[config.mk]
export PLATFORM = ihp-sg13g2
export DESIGN_NAME = hazard_ctrl_unit_flat
export DESIGN_NICKNAME = d
export VERILOG_FILES = /design/src/rtl/hazard_ctrl_unit_if.sv /design/src/rtl/hazard_ctrl_unit.sv /design/src/flat_wrapper.sv
export SDC_FILE = /design/constraint.sdc
export NUM_CORES = 1
export LEC_CHECK = 0
export BUFFER_PORTS_ARGS = -buffer_cell sg13g2_buf_2
export CAP_MARGIN = 20
export CORE_AREA = 25 25 88 91
export DETAILED_ROUTE_END_ITERATION = 10
export DIE_AREA = 0 0 113 116
export HOLD_SLACK_MARGIN = 0.12
export SLEW_MARGIN = 30
export SYNTH_ARGS = -nofsm -noshare
export SYNTH_HDL_FRONTEND = slang
export SYNTH_SLANG_ARGS = --single-unit
[constraint.sdc]
create_clock -name clk_i -period 1.5 [get_ports clk_i]
set_clock_uncertainty 0.1 [all_clocks]
set_input_delay 0.375 -clock clk_i [delete_from_list [all_inputs] [get_ports clk_i]]
set_output_delay 0.375 -clock clk_i [all_outputs]
set_load 0.02 [all_outputs]
[src/rtl/hazard_ctrl_unit_if.sv]
// Signal bundle between the ID-stage hazard controller and the pipeline.
// slave = hazard controller, master = pipeline/testbench side.
interface hazard_ctrl_unit_if #(
    parameter int REG_AW = 5,
    parameter int STAT_W = 16
);
    logic              MemRead_i;
    logic [REG_AW-1:0] RD_i;
    logic [REG_AW-1:0] RS1_i;
    logic [REG_AW-1:0] RS2_i;
    logic              RS1Use_i;
    logic              RS2Use_i;
    logic              MemBusy_i;
    logic              BranchTaken_i;
    logic              noOp_o;
    logic              stall_o;
    logic              PCWrite_o;
    logic              flush_o;
    logic              freeze_o;
    logic [STAT_W-1:0] LuStallCnt_o;
    logic [STAT_W-1:0] MemStallCnt_o;
    // Debug view of the countdown FSM: state_dbg=1 while in the bubble countdown.
    logic              state_dbg;
    logic [3:0]        cnt_dbg;

    modport slave (
        input  MemRead_i, RD_i, RS1_i, RS2_i, RS1Use_i, RS2Use_i, MemBusy_i, BranchTaken_i,
        output noOp_o, stall_o, PCWrite_o, flush_o, freeze_o,
        output LuStallCnt_o, MemStallCnt_o, state_dbg, cnt_dbg
    );

    modport master (
        output MemRead_i, RD_i, RS1_i, RS2_i, RS1Use_i, RS2Use_i, MemBusy_i, BranchTaken_i,
        input  noOp_o, stall_o, PCWrite_o, flush_o, freeze_o,
        input  LuStallCnt_o, MemStallCnt_o, state_dbg, cnt_dbg
    );
endinterface

[src/rtl/hazard_ctrl_unit.sv]
// Load-use / memory-busy / branch-flush hazard controller for the 5-stage core.
// Optional statistics counters are built only when HDU_STATS_EN is defined.
module hazard_ctrl_unit #(
    parameter int REG_AW   = 5,
    parameter int LU_STALL = 1,
    parameter int STAT_W   = 16
) (
    input  logic clk_i,
    input  logic rst_i,
    hazard_ctrl_unit_if.slave hif
);

    typedef enum logic {
        RUN = 1'b0,
        LU  = 1'b1
    } state_t;

    localparam logic [3:0] LU_INIT = 4'(LU_STALL - 1);

    state_t     state_q, state_d;
    logic [3:0] cnt_q, cnt_d;
    logic       hz;
    logic       no_op, stall, pc_write, flush, freeze;

    // Unused or x0 source operands never match a load destination.
    assign hz = hif.MemRead_i && (hif.RD_i != '0) &&
                ((hif.RS1Use_i && (hif.RD_i == hif.RS1_i)) ||
                 (hif.RS2Use_i && (hif.RD_i == hif.RS2_i)));

    always_ff @(posedge clk_i or negedge rst_i) begin
        if (!rst_i) begin
            state_q <= RUN;
            cnt_q   <= '0;
        end else begin
            state_q <= state_d;
            cnt_q   <= cnt_d;
        end
    end

    always_comb begin
        state_d  = state_q;
        cnt_d    = cnt_q;
        no_op    = 1'b0;
        stall    = 1'b0;
        pc_write = 1'b1;
        flush    = 1'b0;
        freeze   = 1'b0;
        if (!rst_i) begin
            state_d = RUN;
            cnt_d   = '0;
        end else if (hif.MemBusy_i) begin
            // Freeze wins over everything; state and countdown hold.
            freeze   = 1'b1;
            pc_write = 1'b0;
            stall    = 1'b1;
        end else begin
            case (state_q)
                RUN: begin
                    if (hz) begin
                        no_op    = 1'b1;
                        stall    = 1'b1;
                        pc_write = 1'b0;
                        if (LU_STALL > 1) begin
                            state_d = LU;
                            cnt_d   = LU_INIT;
                        end
                    end else begin
                        flush = hif.BranchTaken_i;
                    end
                end
                LU: begin
                    no_op    = 1'b1;
                    stall    = 1'b1;
                    pc_write = 1'b0;
                    if (cnt_q <= 4'd1) begin
                        state_d = RUN;
                        cnt_d   = '0;
                    end else begin
                        cnt_d = cnt_q - 4'd1;
                    end
                end
                default: begin
                    state_d = RUN;
                    cnt_d   = '0;
                end
            endcase
        end
    end

    assign hif.noOp_o    = no_op;
    assign hif.stall_o   = stall;
    assign hif.PCWrite_o = pc_write;
    assign hif.flush_o   = flush;
    assign hif.freeze_o  = freeze;
    assign hif.state_dbg = (state_q == LU);
    assign hif.cnt_dbg   = cnt_q;

`ifdef HDU_STATS_EN
    logic [STAT_W-1:0] lu_cnt_q, mem_cnt_q;

    // Saturating event counters; they stop at all-ones rather than wrapping.
    always_ff @(posedge clk_i or negedge rst_i) begin
        if (!rst_i) begin
            lu_cnt_q  <= '0;
            mem_cnt_q <= '0;
        end else begin
            if (no_op && (lu_cnt_q != '1))
                lu_cnt_q <= lu_cnt_q + STAT_W'(1);
            if (freeze && (mem_cnt_q != '1))
                mem_cnt_q <= mem_cnt_q + STAT_W'(1);
        end
    end

    assign hif.LuStallCnt_o  = lu_cnt_q;
    assign hif.MemStallCnt_o = mem_cnt_q;
`else
    assign hif.LuStallCnt_o  = '0;
    assign hif.MemStallCnt_o = '0;
`endif

endmodule

[src/flat_wrapper.sv]
// flat-port wrapper written by rule: the top's interface ports become plain ports
module hazard_ctrl_unit_flat 
#(
    parameter int REG_AW   = 5,
    parameter int LU_STALL = 1,
    parameter int STAT_W   = 16
)
  (clk_i, rst_i, hif_MemRead_i, hif_RD_i, hif_RS1_i, hif_RS2_i, hif_RS1Use_i, hif_RS2Use_i, hif_MemBusy_i, hif_BranchTaken_i, hif_noOp_o, hif_stall_o, hif_PCWrite_o, hif_flush_o, hif_freeze_o, hif_LuStallCnt_o, hif_MemStallCnt_o, hif_state_dbg, hif_cnt_dbg);
  hazard_ctrl_unit_if #(.REG_AW(REG_AW), .STAT_W(STAT_W)) hif_i ();
  input  logic clk_i;
  input  logic rst_i;
  input wire logic [$bits(hif_i.MemRead_i)-1:0] hif_MemRead_i;
  input wire logic [$bits(hif_i.RD_i)-1:0] hif_RD_i;
  input wire logic [$bits(hif_i.RS1_i)-1:0] hif_RS1_i;
  input wire logic [$bits(hif_i.RS2_i)-1:0] hif_RS2_i;
  input wire logic [$bits(hif_i.RS1Use_i)-1:0] hif_RS1Use_i;
  input wire logic [$bits(hif_i.RS2Use_i)-1:0] hif_RS2Use_i;
  input wire logic [$bits(hif_i.MemBusy_i)-1:0] hif_MemBusy_i;
  input wire logic [$bits(hif_i.BranchTaken_i)-1:0] hif_BranchTaken_i;
  output wire logic [$bits(hif_i.noOp_o)-1:0] hif_noOp_o;
  output wire logic [$bits(hif_i.stall_o)-1:0] hif_stall_o;
  output wire logic [$bits(hif_i.PCWrite_o)-1:0] hif_PCWrite_o;
  output wire logic [$bits(hif_i.flush_o)-1:0] hif_flush_o;
  output wire logic [$bits(hif_i.freeze_o)-1:0] hif_freeze_o;
  output wire logic [$bits(hif_i.LuStallCnt_o)-1:0] hif_LuStallCnt_o;
  output wire logic [$bits(hif_i.MemStallCnt_o)-1:0] hif_MemStallCnt_o;
  output wire logic [$bits(hif_i.state_dbg)-1:0] hif_state_dbg;
  output wire logic [$bits(hif_i.cnt_dbg)-1:0] hif_cnt_dbg;
  assign hif_i.MemRead_i = hif_MemRead_i;
  assign hif_i.RD_i = hif_RD_i;
  assign hif_i.RS1_i = hif_RS1_i;
  assign hif_i.RS2_i = hif_RS2_i;
  assign hif_i.RS1Use_i = hif_RS1Use_i;
  assign hif_i.RS2Use_i = hif_RS2Use_i;
  assign hif_i.MemBusy_i = hif_MemBusy_i;
  assign hif_i.BranchTaken_i = hif_BranchTaken_i;
  assign hif_noOp_o = hif_i.noOp_o;
  assign hif_stall_o = hif_i.stall_o;
  assign hif_PCWrite_o = hif_i.PCWrite_o;
  assign hif_flush_o = hif_i.flush_o;
  assign hif_freeze_o = hif_i.freeze_o;
  assign hif_LuStallCnt_o = hif_i.LuStallCnt_o;
  assign hif_MemStallCnt_o = hif_i.MemStallCnt_o;
  assign hif_state_dbg = hif_i.state_dbg;
  assign hif_cnt_dbg = hif_i.cnt_dbg;
  hazard_ctrl_unit #(.REG_AW(REG_AW), .LU_STALL(LU_STALL), .STAT_W(STAT_W)) u_core (.clk_i(clk_i), .rst_i(rst_i), .hif(hif_i));
endmodule
==> results of run 1 <==
[power by group]
| part | internal, uW | total [uW] | switching [uW] |
|---|---|---|---|
| logic | 52.8 | 120 | 66.8 |
| registers | 180 | 180 | 0 |
| clock network | 41.2 | 75.5 | 34.2 |
| total | 274 | 375 | 101 |
[flip-flops by register name (all words and copies together) (netlist names)]
register and cells:
u_core.hif.state_dbg 1, u_core.hif.cnt_dbg 4
[worst max-delay path by stage]
stage               endpoint  cells past startpoint  slack [ns]    startpoint
6_report       hif_PCWrite_o                      8       -0.20  hif_RS1_i[4]
3_5_place_dp     hif_stall_o                      7       -0.22   hif_RD_i[2]
4_1_cts        hif_PCWrite_o                      8       -0.19   hif_RD_i[1]
2_1_floorplan    hif_stall_o                      5      -0.009   hif_RD_i[2]
5_1_grt        hif_PCWrite_o                      8       -0.27  hif_RS1_i[4]
3_3_place_gp     hif_stall_o                      7       -0.18   hif_RD_i[1]
[cells by family after synthesis]
logic type	Yosys count	synth area share (%)
AOI/OAI and AO/OA	9	8.92
and+or+nand+nor	22	23.6
DFF	5	25.1
xor gates and xnor gates	10	14.9
muxes	1	1.86
other	1	0.744
buffers and inverters	34	24.9
[repair_timing]
action                                 4_1_cts  5_1_grt
setup buffers                                1        1
pin swaps                                    9       11
endpoints found under the hold margin        0        0
gates resized for setup                      3        9
setup endpoints to repair                    4        4
[synthesized netlist by cell type, types with 2 or more instances]
| cell type | number |
|---|---|
| nor4_2 | 2 |
| xor2_1 | 8 |
| o21ai_1 | 5 |
| and2_1 | 6 |
| inv_1 | 2 |
| xnor2_1 | 2 |
| nor2_1 | 2 |
| nor2b_1 | 3 |
| a21oi_1 | 2 |
| buf_1 | 32 |
| nand2_1 | 3 |
| nor3_1 | 2 |
| dfrbpq_1 | 5 |
[cell type report]
cell class                      instances  area (sq um)  share of cell area [%]
Clock buffer                            3          27.2                    1.83
Inverter                                2          10.9                   0.731
Multi-Input combinational cell         42           481                    32.3
Tie cell                               32           232                    15.6
Clock inverter                          1          5.44                   0.365
Sequential cell                         5           245                    16.4
Timing Repair Buffer                   37           488                    32.8
[routing by layer]
metal / up-vias / global-route usage (%) / share of wire, %
Metal5: - / 0 / 0
Metal4: 0 / 0 / 3.7
Metal3: 15 / 4.96 / 35
Metal2: 216 / 9.92 / 61
Metal1: 288 / - / -
[through the flow]
stage / power, uW / cells / setup TNS [ns]
after floorplan: 255 / 113 / -0.0160
after detailed placement: 274 / 116 / -0.741
after CTS: 356 / 121 / -0.652
final: 375 / 122 / -0.722
after global routing: 397 / 122 / -0.988
after global placement: 273 / 116 / -0.593
[placed cells by master, fill, tap and decap left out, drive strengths merged, types with 2 or more instances in the layout]
master / Yosys / layout
buf: 32 / 40
tielo: 1 / 32
xor2: 8 / 8
and2: 6 / 6
o21ai: 5 / 5
dfrbpq: 5 / 5
inv: 2 / 3
nor2b: 3 / 3
nand2: 3 / 3
nor4: 2 / 2
xnor2: 2 / 2
nor2: 2 / 2
nor3: 2 / 2
a21oi: 2 / 2
[worst max-delay path, stage by stage]
cell	delay (ns)
buf_8	0.06
xor2_1	0.11
nor4_2	0.14
a22oi_1	0.09
o21ai_1	0.15
buf_2	0.12
o21ai_1	0.06
buf_2	0.10
==> impl_metrics.yaml, run 1 <==
synthesis:
  ys_seq_area_share_pct: 25.1
  ys_warn_count: 1
  netlist_area_sq_um: 976
  yosys_register_bits: 5
  ys.flop_type: "dfrbpq_1"
  avgSynthCellArea_sq_um: 11.9
  synth.distinct_cells: 21
  synth.top_cells.by_area: "dfrbpq_1 (25%), buf_1 (24%), xor2_1 (12%)"
  synth.largest_area_cell: "dfrbpq_1"
  yosys.area.top_type_share_pct: 25.1
  synth_cells: 82
critical_path:
  path_class: "primary input to output port"
  critPathRequiredTime_ns: 1.02
  endpoint_kind: "output port"
  r2r_cells: 4
  ff2ff_setup_slack_ns: 0.55
  rr_endpoint: "u_core.hif.cnt_dbg[2]"
  cp-start-kind: "primary input"
  arrival_ns: 1.22
  cp_max_fo: 3
  r2r-start: "u_core.hif.state_dbg"
routing:
  routed_wl_um: 3590
  drtPass1Iterations: 4
  metal3_length_um: 1250
  viasPerCell: 4.25
  wl_metal2_um: 2210
  drcViolationCount: 0
  drt-wirelength-per-cell_um: 29.5
  vias: 519
  ant_nets: 0
  drt_iter0_drc: 42
  wl_metal4_um: 133
hold_path:
  min-delay-start: "u_core.hif.state_dbg"
  hold_class: "flop to flop"
  hold_depth: 2
  worstHoldEndpoint: "u_core.hif.state_dbg"
grt:
  grt_pass1_vias: 599
  grt_overflow: 0
  antenna_found_initial: 0
  grt_pass1_wl_um: 4820
  grt_max_degree: 7
  gr-usage-all-layers_pct: 3.59
timing:
  period_needed_ns: 1.70
  setup_viol: 4
  maxSlewHeadroom_pct: 94.4
  fmax_mhz: 589
  hold_violations: 0
  holdWs_ns: 0.214
  layout_setup_ws_ns: -0.197
  slew_violations: 0
  rsz0062_at_grt: "yes"
  drv_fanout: 0
  worstMarginPinSlew_ns: 0.141
  finalCritPeriodShare_pct: 113
final_layout:
  drive_above_1_share_pct: 32.0
  fin_nets: 145
  num-fill-cells: 272
  fin_util_pct: 37.1
  fin_area_sq_mm: 0.00149
  num_antenna_cells: 0
  syn_to_final_growth_pct: 52.6
placement:
  pre_cts_slack_ns: -0.216
  gp_congestion: 0.529
  io_buffers: 31
  hpwlAfterDp_um: 3050
  placed_area_sq_mm: 0.00128
die:
  initial_core_util_pct: 24.3
  io_pins: 64
  dieArea_sq_mm: 0.0131
  core_area_sq_mm: 0.00401
  nWellTaps: 0
  chipHeight_um: 116
  dieWidth_um: 113
  core.rowCount: 17
power:
  ir_worst_vdd_mv: 0.803
  p_leak_uw: 0.165
  power.density_mw_per_mm2: 252
clocking:
  clockBufferDepth: 2
  clk_pin_slew_ns: 0.04
  clock-sinks: 5
  cts_tree: "done"
  clk_latency_ns: 0.14
  clock-root-buffer: "buf_2"
  htree_levels: 1
  cts_hold_buf: 0
  cts_buffers: 3
outcome:
  violations: "negative setup slack"
  status: "finished, violations left"
run:
  cap_violations: 0
(Power assumes the default switching activity.)
==> run 2: changes to the inputs <==
==> constraint.sdc (replaced) <==
create_clock -name clk_i -period 1.5 [get_ports clk_i]
set_clock_uncertainty 0.1 [all_clocks]
set_input_delay 0.15 -clock clk_i [delete_from_list [all_inputs] [get_ports clk_i]]
set_output_delay 0.15 -clock clk_i [all_outputs]
set_load 0.02 [all_outputs]
==> run 2 against run 1 <==
  * Largest cell class is now multi-input combinational cells
  * The run now ends clean
  * Core utilization is 4.2 points lower
  * Clock power is essentially flat
  * Global-route usage barely moved
  * Largest power group unchanged
  * Fmax is 31% higher
  * Design area is 11% lower
==> impl_metrics.yaml, run 2 (synthesis results as in run 1) <==
clocking:
  htree_levels: 1
  cts_tree: "done"
  cts_resized: 0
  clock-sinks: 5
  clk_latency_ns: 0.14
  clk_pin_slew_ns: 0.03
  cts_buffers: 3
  clock-root-buffer: "buf_2"
  clockBufferDepth: 2
final_layout:
  syn_to_final_growth_pct: 35.5
  num_antenna_cells: 0
  largest_register_ffs: 4
  layout_commonest_cell: "buf_2"
  seq_area_sq_um: 245
  num-fill-cells: 284
  final_cell_mix: "buf_2 (34), tielo (32), xor2_1 (8)"
  drive_above_1_share_pct: 31.1
  fin_nets: 142
  multiInputGateArea_sq_um: 481
critical_path:
  r2r-start: "u_core.hif.cnt_dbg[2]"
  arrival_ns: 1.04
  critPathRequiredTime_ns: 1.25
  cp-start-kind: "primary input"
  path_class: "primary input to output port"
  startpoint: "hif_RD_i[3]"
  endpoint_kind: "output port"
  cp_max_fo: 4
grt:
  grt_overflow: 0
  grt_max_degree: 9
  gr-usage-all-layers_pct: 3.56
  grt_pass1_vias: 539
  grt_pass1_wl_um: 4650
  antenna_found_initial: 0
placement:
  gp_congestion: 0.539
  hpwlAfterDp_um: 3100
  io_buffers: 31
power:
  p_leak_uw: 0.171
  power.density_mw_per_mm2: 267
  p_total_uw: 353
  ir_worst_vdd_mv: 0.504
die:
  initial_core_util_pct: 24.3
  core_area_sq_mm: 0.00401
  nWellTaps: 0
  dieWidth_um: 113
  io_pins: 64
  core.rowCount: 17
  dieArea_sq_mm: 0.0131
  chipHeight_um: 116
routing:
  viasPerCell: 4.30
  drt-wirelength-per-cell_um: 28.5
  ant_nets: 0
  drt_iter0_drc: 27
  vias: 512
  routed_wl_um: 3390
  drcViolationCount: 0
  drtPass1Iterations: 4
hold_path:
  min-delay-start: "u_core.hif.cnt_dbg[3]"
  hold_class: "flop to flop"
timing:
  maxSlewHeadroom_pct: 92.6
  rsz0062_at_grt: "no"
  finalCritPeriodShare_pct: 86.1
  setup_viol: 0
  slew_violations: 0
  fmax_mhz: 774
  hold_violations: 0
  period_needed_ns: 1.29
  drv_fanout: 0
  setup_tns_ns: 0
  worstMarginPinSlew_ns: 0.186
run:
  cap_violations: 0
outcome:
  status: "complete, no violations"
[run 2: changes by cell type in the layout (fill, tap and decap cells not counted), sizes merged]
cell,delta
buf,-5
dlygate4sd3,+2
[run 2: worst paths after layout]
check                           slack [ns]                    end  cells past startpoint
worst min register to register        0.23  u_core.hif.cnt_dbg[3]                      1
worst min-delay path                  0.23  u_core.hif.cnt_dbg[3]                      1
max in group asynchronous             0.59  u_core.hif.cnt_dbg[2]                      3
min in group asynchronous             0.48   u_core.hif.state_dbg                      2
worst max register to register        0.41   u_core.hif.state_dbg                      3
worst max-delay path                  0.21            hif_stall_o                      7
[run 2: critical path, cell delays in order]
cell     delay (ns)
buf_2          0.08
xor2_1         0.12
nor4_2         0.17
a22oi_1        0.09
o21ai_1        0.18
a21o_1         0.15
buf_2          0.10
[run 2: timing repair]
| item | CTS | global route |
|---|---|---|
| hold endpoints to repair | 2 | 0 |
| setup buffers | 0 | 0 |
| hold buffers | 2 | 0 |
[run 2: area by class of cell]
| class | count | area share, % |
|---|---|---|
| Clock inverter | 1 | 0.412 |
| Sequential cell | 5 | 18.5 |
| Inverter | 2 | 0.823 |
| Clock buffer | 3 | 2.06 |
| Tie cell | 32 | 17.6 |
| Timing Repair Buffer | 34 | 24.3 |
| Multi-Input combinational cell | 42 | 36.4 |
[run 2: power breakdown]
group / switching, uW / internal (uW) / total (uW)
combinational: 64.8 / 33.1 / 97.8
clock: 33.9 / 41.2 / 75.2
sequential: 0 / 180 / 180
[run 2: through the flow]
| stage | hold WS, ns | setup WS, ns | utilization [%] | instances | area [sq um] |
|---|---|---|---|---|---|
| 3_5_place_dp | 0.194 | 0.215 | 31.4 | 113 | 1260 |
| 4_1_cts | 0.235 | 0.216 | 33.0 | 119 | 1320 |
| 5_1_grt | 0.252 | 0.128 | 33.0 | 119 | 1320 |
| 3_3_place_gp | 0.190 | 0.265 | 31.4 | 113 | 1260 |
| 2_1_floorplan | 0.132 | 0.439 | - | 113 | 1200 |
| 6_report | 0.230 | 0.208 | 33.0 | 119 | 1320 |
[run 2: routing by layer]
layer   track usage (%)  vias to the layer above  routed length (um)
Metal5                0                        -                   0
Metal4                0                        0                  36
Metal3             4.31                       12                1100
Metal2             10.6                      222                2260
Metal1                -                      278                   -
==> run 3: changes to the inputs <==
--- a/config.mk
+++ b/config.mk
@@ -7,10 +7,13 @@
 export LEC_CHECK = 0
 export BUFFER_PORTS_ARGS = -buffer_cell sg13g2_buf_2
 export CAP_MARGIN = 20
-export CORE_AREA = 25 25 88 91
+export CELL_PAD_IN_SITES_DETAIL_PLACEMENT = 1
+export CELL_PAD_IN_SITES_GLOBAL_PLACEMENT = 2
+export CORE_AREA = 25 25 100 103
 export DETAILED_ROUTE_END_ITERATION = 10
-export DIE_AREA = 0 0 113 116
+export DIE_AREA = 0 0 125 128
 export HOLD_SLACK_MARGIN = 0.12
+export PLACE_DENSITY_LB_ADDON = 0.1
 export SLEW_MARGIN = 30
 export SYNTH_ARGS = -nofsm -noshare
 export SYNTH_HDL_FRONTEND = slang
==> run 3 against run 2 <==
  * Total power grew 11%
  * Wire length grew 0.68%
  * Final cell count is the same
  * Non-clock buffer count is the same
  * Design area grew 1.2%
  * Fmax grew 0.57%
  * Via count shrank 3.7%
  * Flip-flop and latch count is the same
  * Critical path depth is the same
  * Core utilization shrank 9.2 points
  * Sequential power is essentially flat
  * Combinational power grew 0.5%
  * Largest power group unchanged
==> impl_metrics.yaml, run 3 (synthesis results as in run 1) <==
routing:
  routed_wl_um: 3420
  drt_iter0_drc: 12
  ant_nets: 0
  drt-wirelength-per-cell_um: 28.7
  vias: 493
  viasPerCell: 4.14
  drcViolationCount: 0
  drtPass1Iterations: 3
final_layout:
  multiInputGateArea_sq_um: 481
  drive_above_1_share_pct: 31.1
  fin_nets: 142
  num_antenna_cells: 0
  final_cell_mix: "tielo (32), buf_2 (31), xor2_1 (8)"
  seq_area_sq_um: 245
  largest_register_ffs: 4
  layout_commonest_cell: "tielo"
  fin_cells: 119
  syn_to_final_growth_pct: 37.2
  fin_util_pct: 23.8
  num-fill-cells: 462
timing:
  maxSlewHeadroom_pct: 92.5
  finalCritPeriodShare_pct: 85.6
  period_needed_ns: 1.28
  slew_violations: 0
  rsz0062_at_grt: "no"
  worstMarginPinSlew_ns: 0.189
  setup_tns_ns: 0
  hold_violations: 0
  drv_fanout: 0
  fmax_mhz: 779
  setup_viol: 0
hold_path:
  hold_class: "flop to flop"
critical_path:
  startpoint: "hif_RD_i[4]"
  arrival_ns: 1.03
  r2r_cells: 4
  cp-start-kind: "primary input"
  critPathMostFrequentCell: "buf_2"
  endpoint_kind: "output port"
  path_class: "primary input to output port"
  path_cells: "buf_2 > xor2_1 > nor4_2 > a22oi_1 > o21ai_1 > a21o_1 > buf_2"
  cp_slowest_stage_delay_ns: 0.18
  cp-endpoint: "hif_stall_o"
  rr_endpoint: "u_core.hif.cnt_dbg[2]"
  r2r-start: "u_core.hif.state_dbg"
  critPathSlowestCell: "o21ai_1"
  cp_max_fo: 4
  critPathRequiredTime_ns: 1.25
  ff2ff_setup_slack_ns: 0.52
die:
  dieWidth_um: 125
  dieArea_sq_mm: 0.0160
  initial_core_util_pct: 17.4
  core_area_sq_mm: 0.00562
  io_pins: 64
  core.rowCount: 20
  nWellTaps: 0
  chipHeight_um: 128
grt:
  antenna_found_initial: 0
  grt_max_degree: 9
  grt_pass1_vias: 559
  grt_pass1_wl_um: 4670
  grt_overflow: 0
  gr-usage-all-layers_pct: 2.88
clocking:
  htree_levels: 1
  cts_buffers: 3
  cts_tree: "done"
  clock-root-buffer: "buf_4"
  clk_pin_slew_ns: 0.03
  clock-sinks: 5
  clk_latency_ns: 0.16
  postCtsSetupRepairBufs: 0
  clockBufferDepth: 2
  cts_resized: 0
  cts_hold_buf: 2
power:
  ir_worst_vdd_mv: 1.83
  p_leak_uw: 0.260
  power.density_mw_per_mm2: 292
placement:
  dp.cells: 113
  hpwlAfterDp_um: 3090
  io_buffers: 31
  gp_congestion: 0.510
run:
  cap_violations: 0
outcome:
  status: "complete, no violations"
-- run 3: area by class of cell --
type	instances	share of cell area (%)
multi-input combinational	42	35.9
tie	32	17.3
clock buffer	3	3.25
timing repair buffer	34	24.0
sequential	5	18.3
inverter	2	0.813
clock inverter	1	0.407
-- run 3: worst max-delay path, delay by kind of cell --
family          cells  cell delay [ns]
compound gates      3             0.44
xor+xnor            1             0.12
simple gates        1             0.15
buf+inv             2             0.17
-- run 3: metrics by stage --
stage / hold WS [ns] / power [uW] / setup WS (ns) / cell area (sq um)
after floorplan: 0.132 / 255 / 0.439 / 1200
after global placement: 0.206 / 273 / 0.183 / 1260
after detailed placement: 0.218 / 273 / 0.185 / 1260
after CTS: 0.225 / 390 / 0.176 / 1340
after global routing: 0.241 / 416 / 0.118 / 1340
final: 0.220 / 391 / 0.216 / 1340
-- run 3: worst min path at each step --
stage | start | end | slack, ns | cells after the start
after detailed placement | u_core.hif.cnt_dbg[3] | u_core.hif.cnt_dbg[3] | 0.22 | 1
after CTS | u_core.hif.cnt_dbg[3] | u_core.hif.cnt_dbg[3] | 0.22 | 1
after global placement | u_core.hif.state_dbg | u_core.hif.state_dbg | 0.21 | 2
final | u_core.hif.cnt_dbg[3] | u_core.hif.cnt_dbg[3] | 0.22 | 1
after global routing | u_core.hif.state_dbg | u_core.hif.state_dbg | 0.24 | 2
after floorplan | rst_i | u_core.hif.state_dbg | 0.13 | 2
-- run 3: per-layer routing --
metal	wire [um]	vias up	GRT usage, %	share of wire [%]
Metal1	-	279	-	-
Metal2	1950	212	7.36	57
Metal3	1460	2	4.54	43
Metal4	6	0	0	0.18
Metal5	0	-	0	0
-- run 3: power by group --
group	internal, uW	switching (uW)
Sequential	180	0
Combinational	34.4	63.9
Clock	74.8	37.8
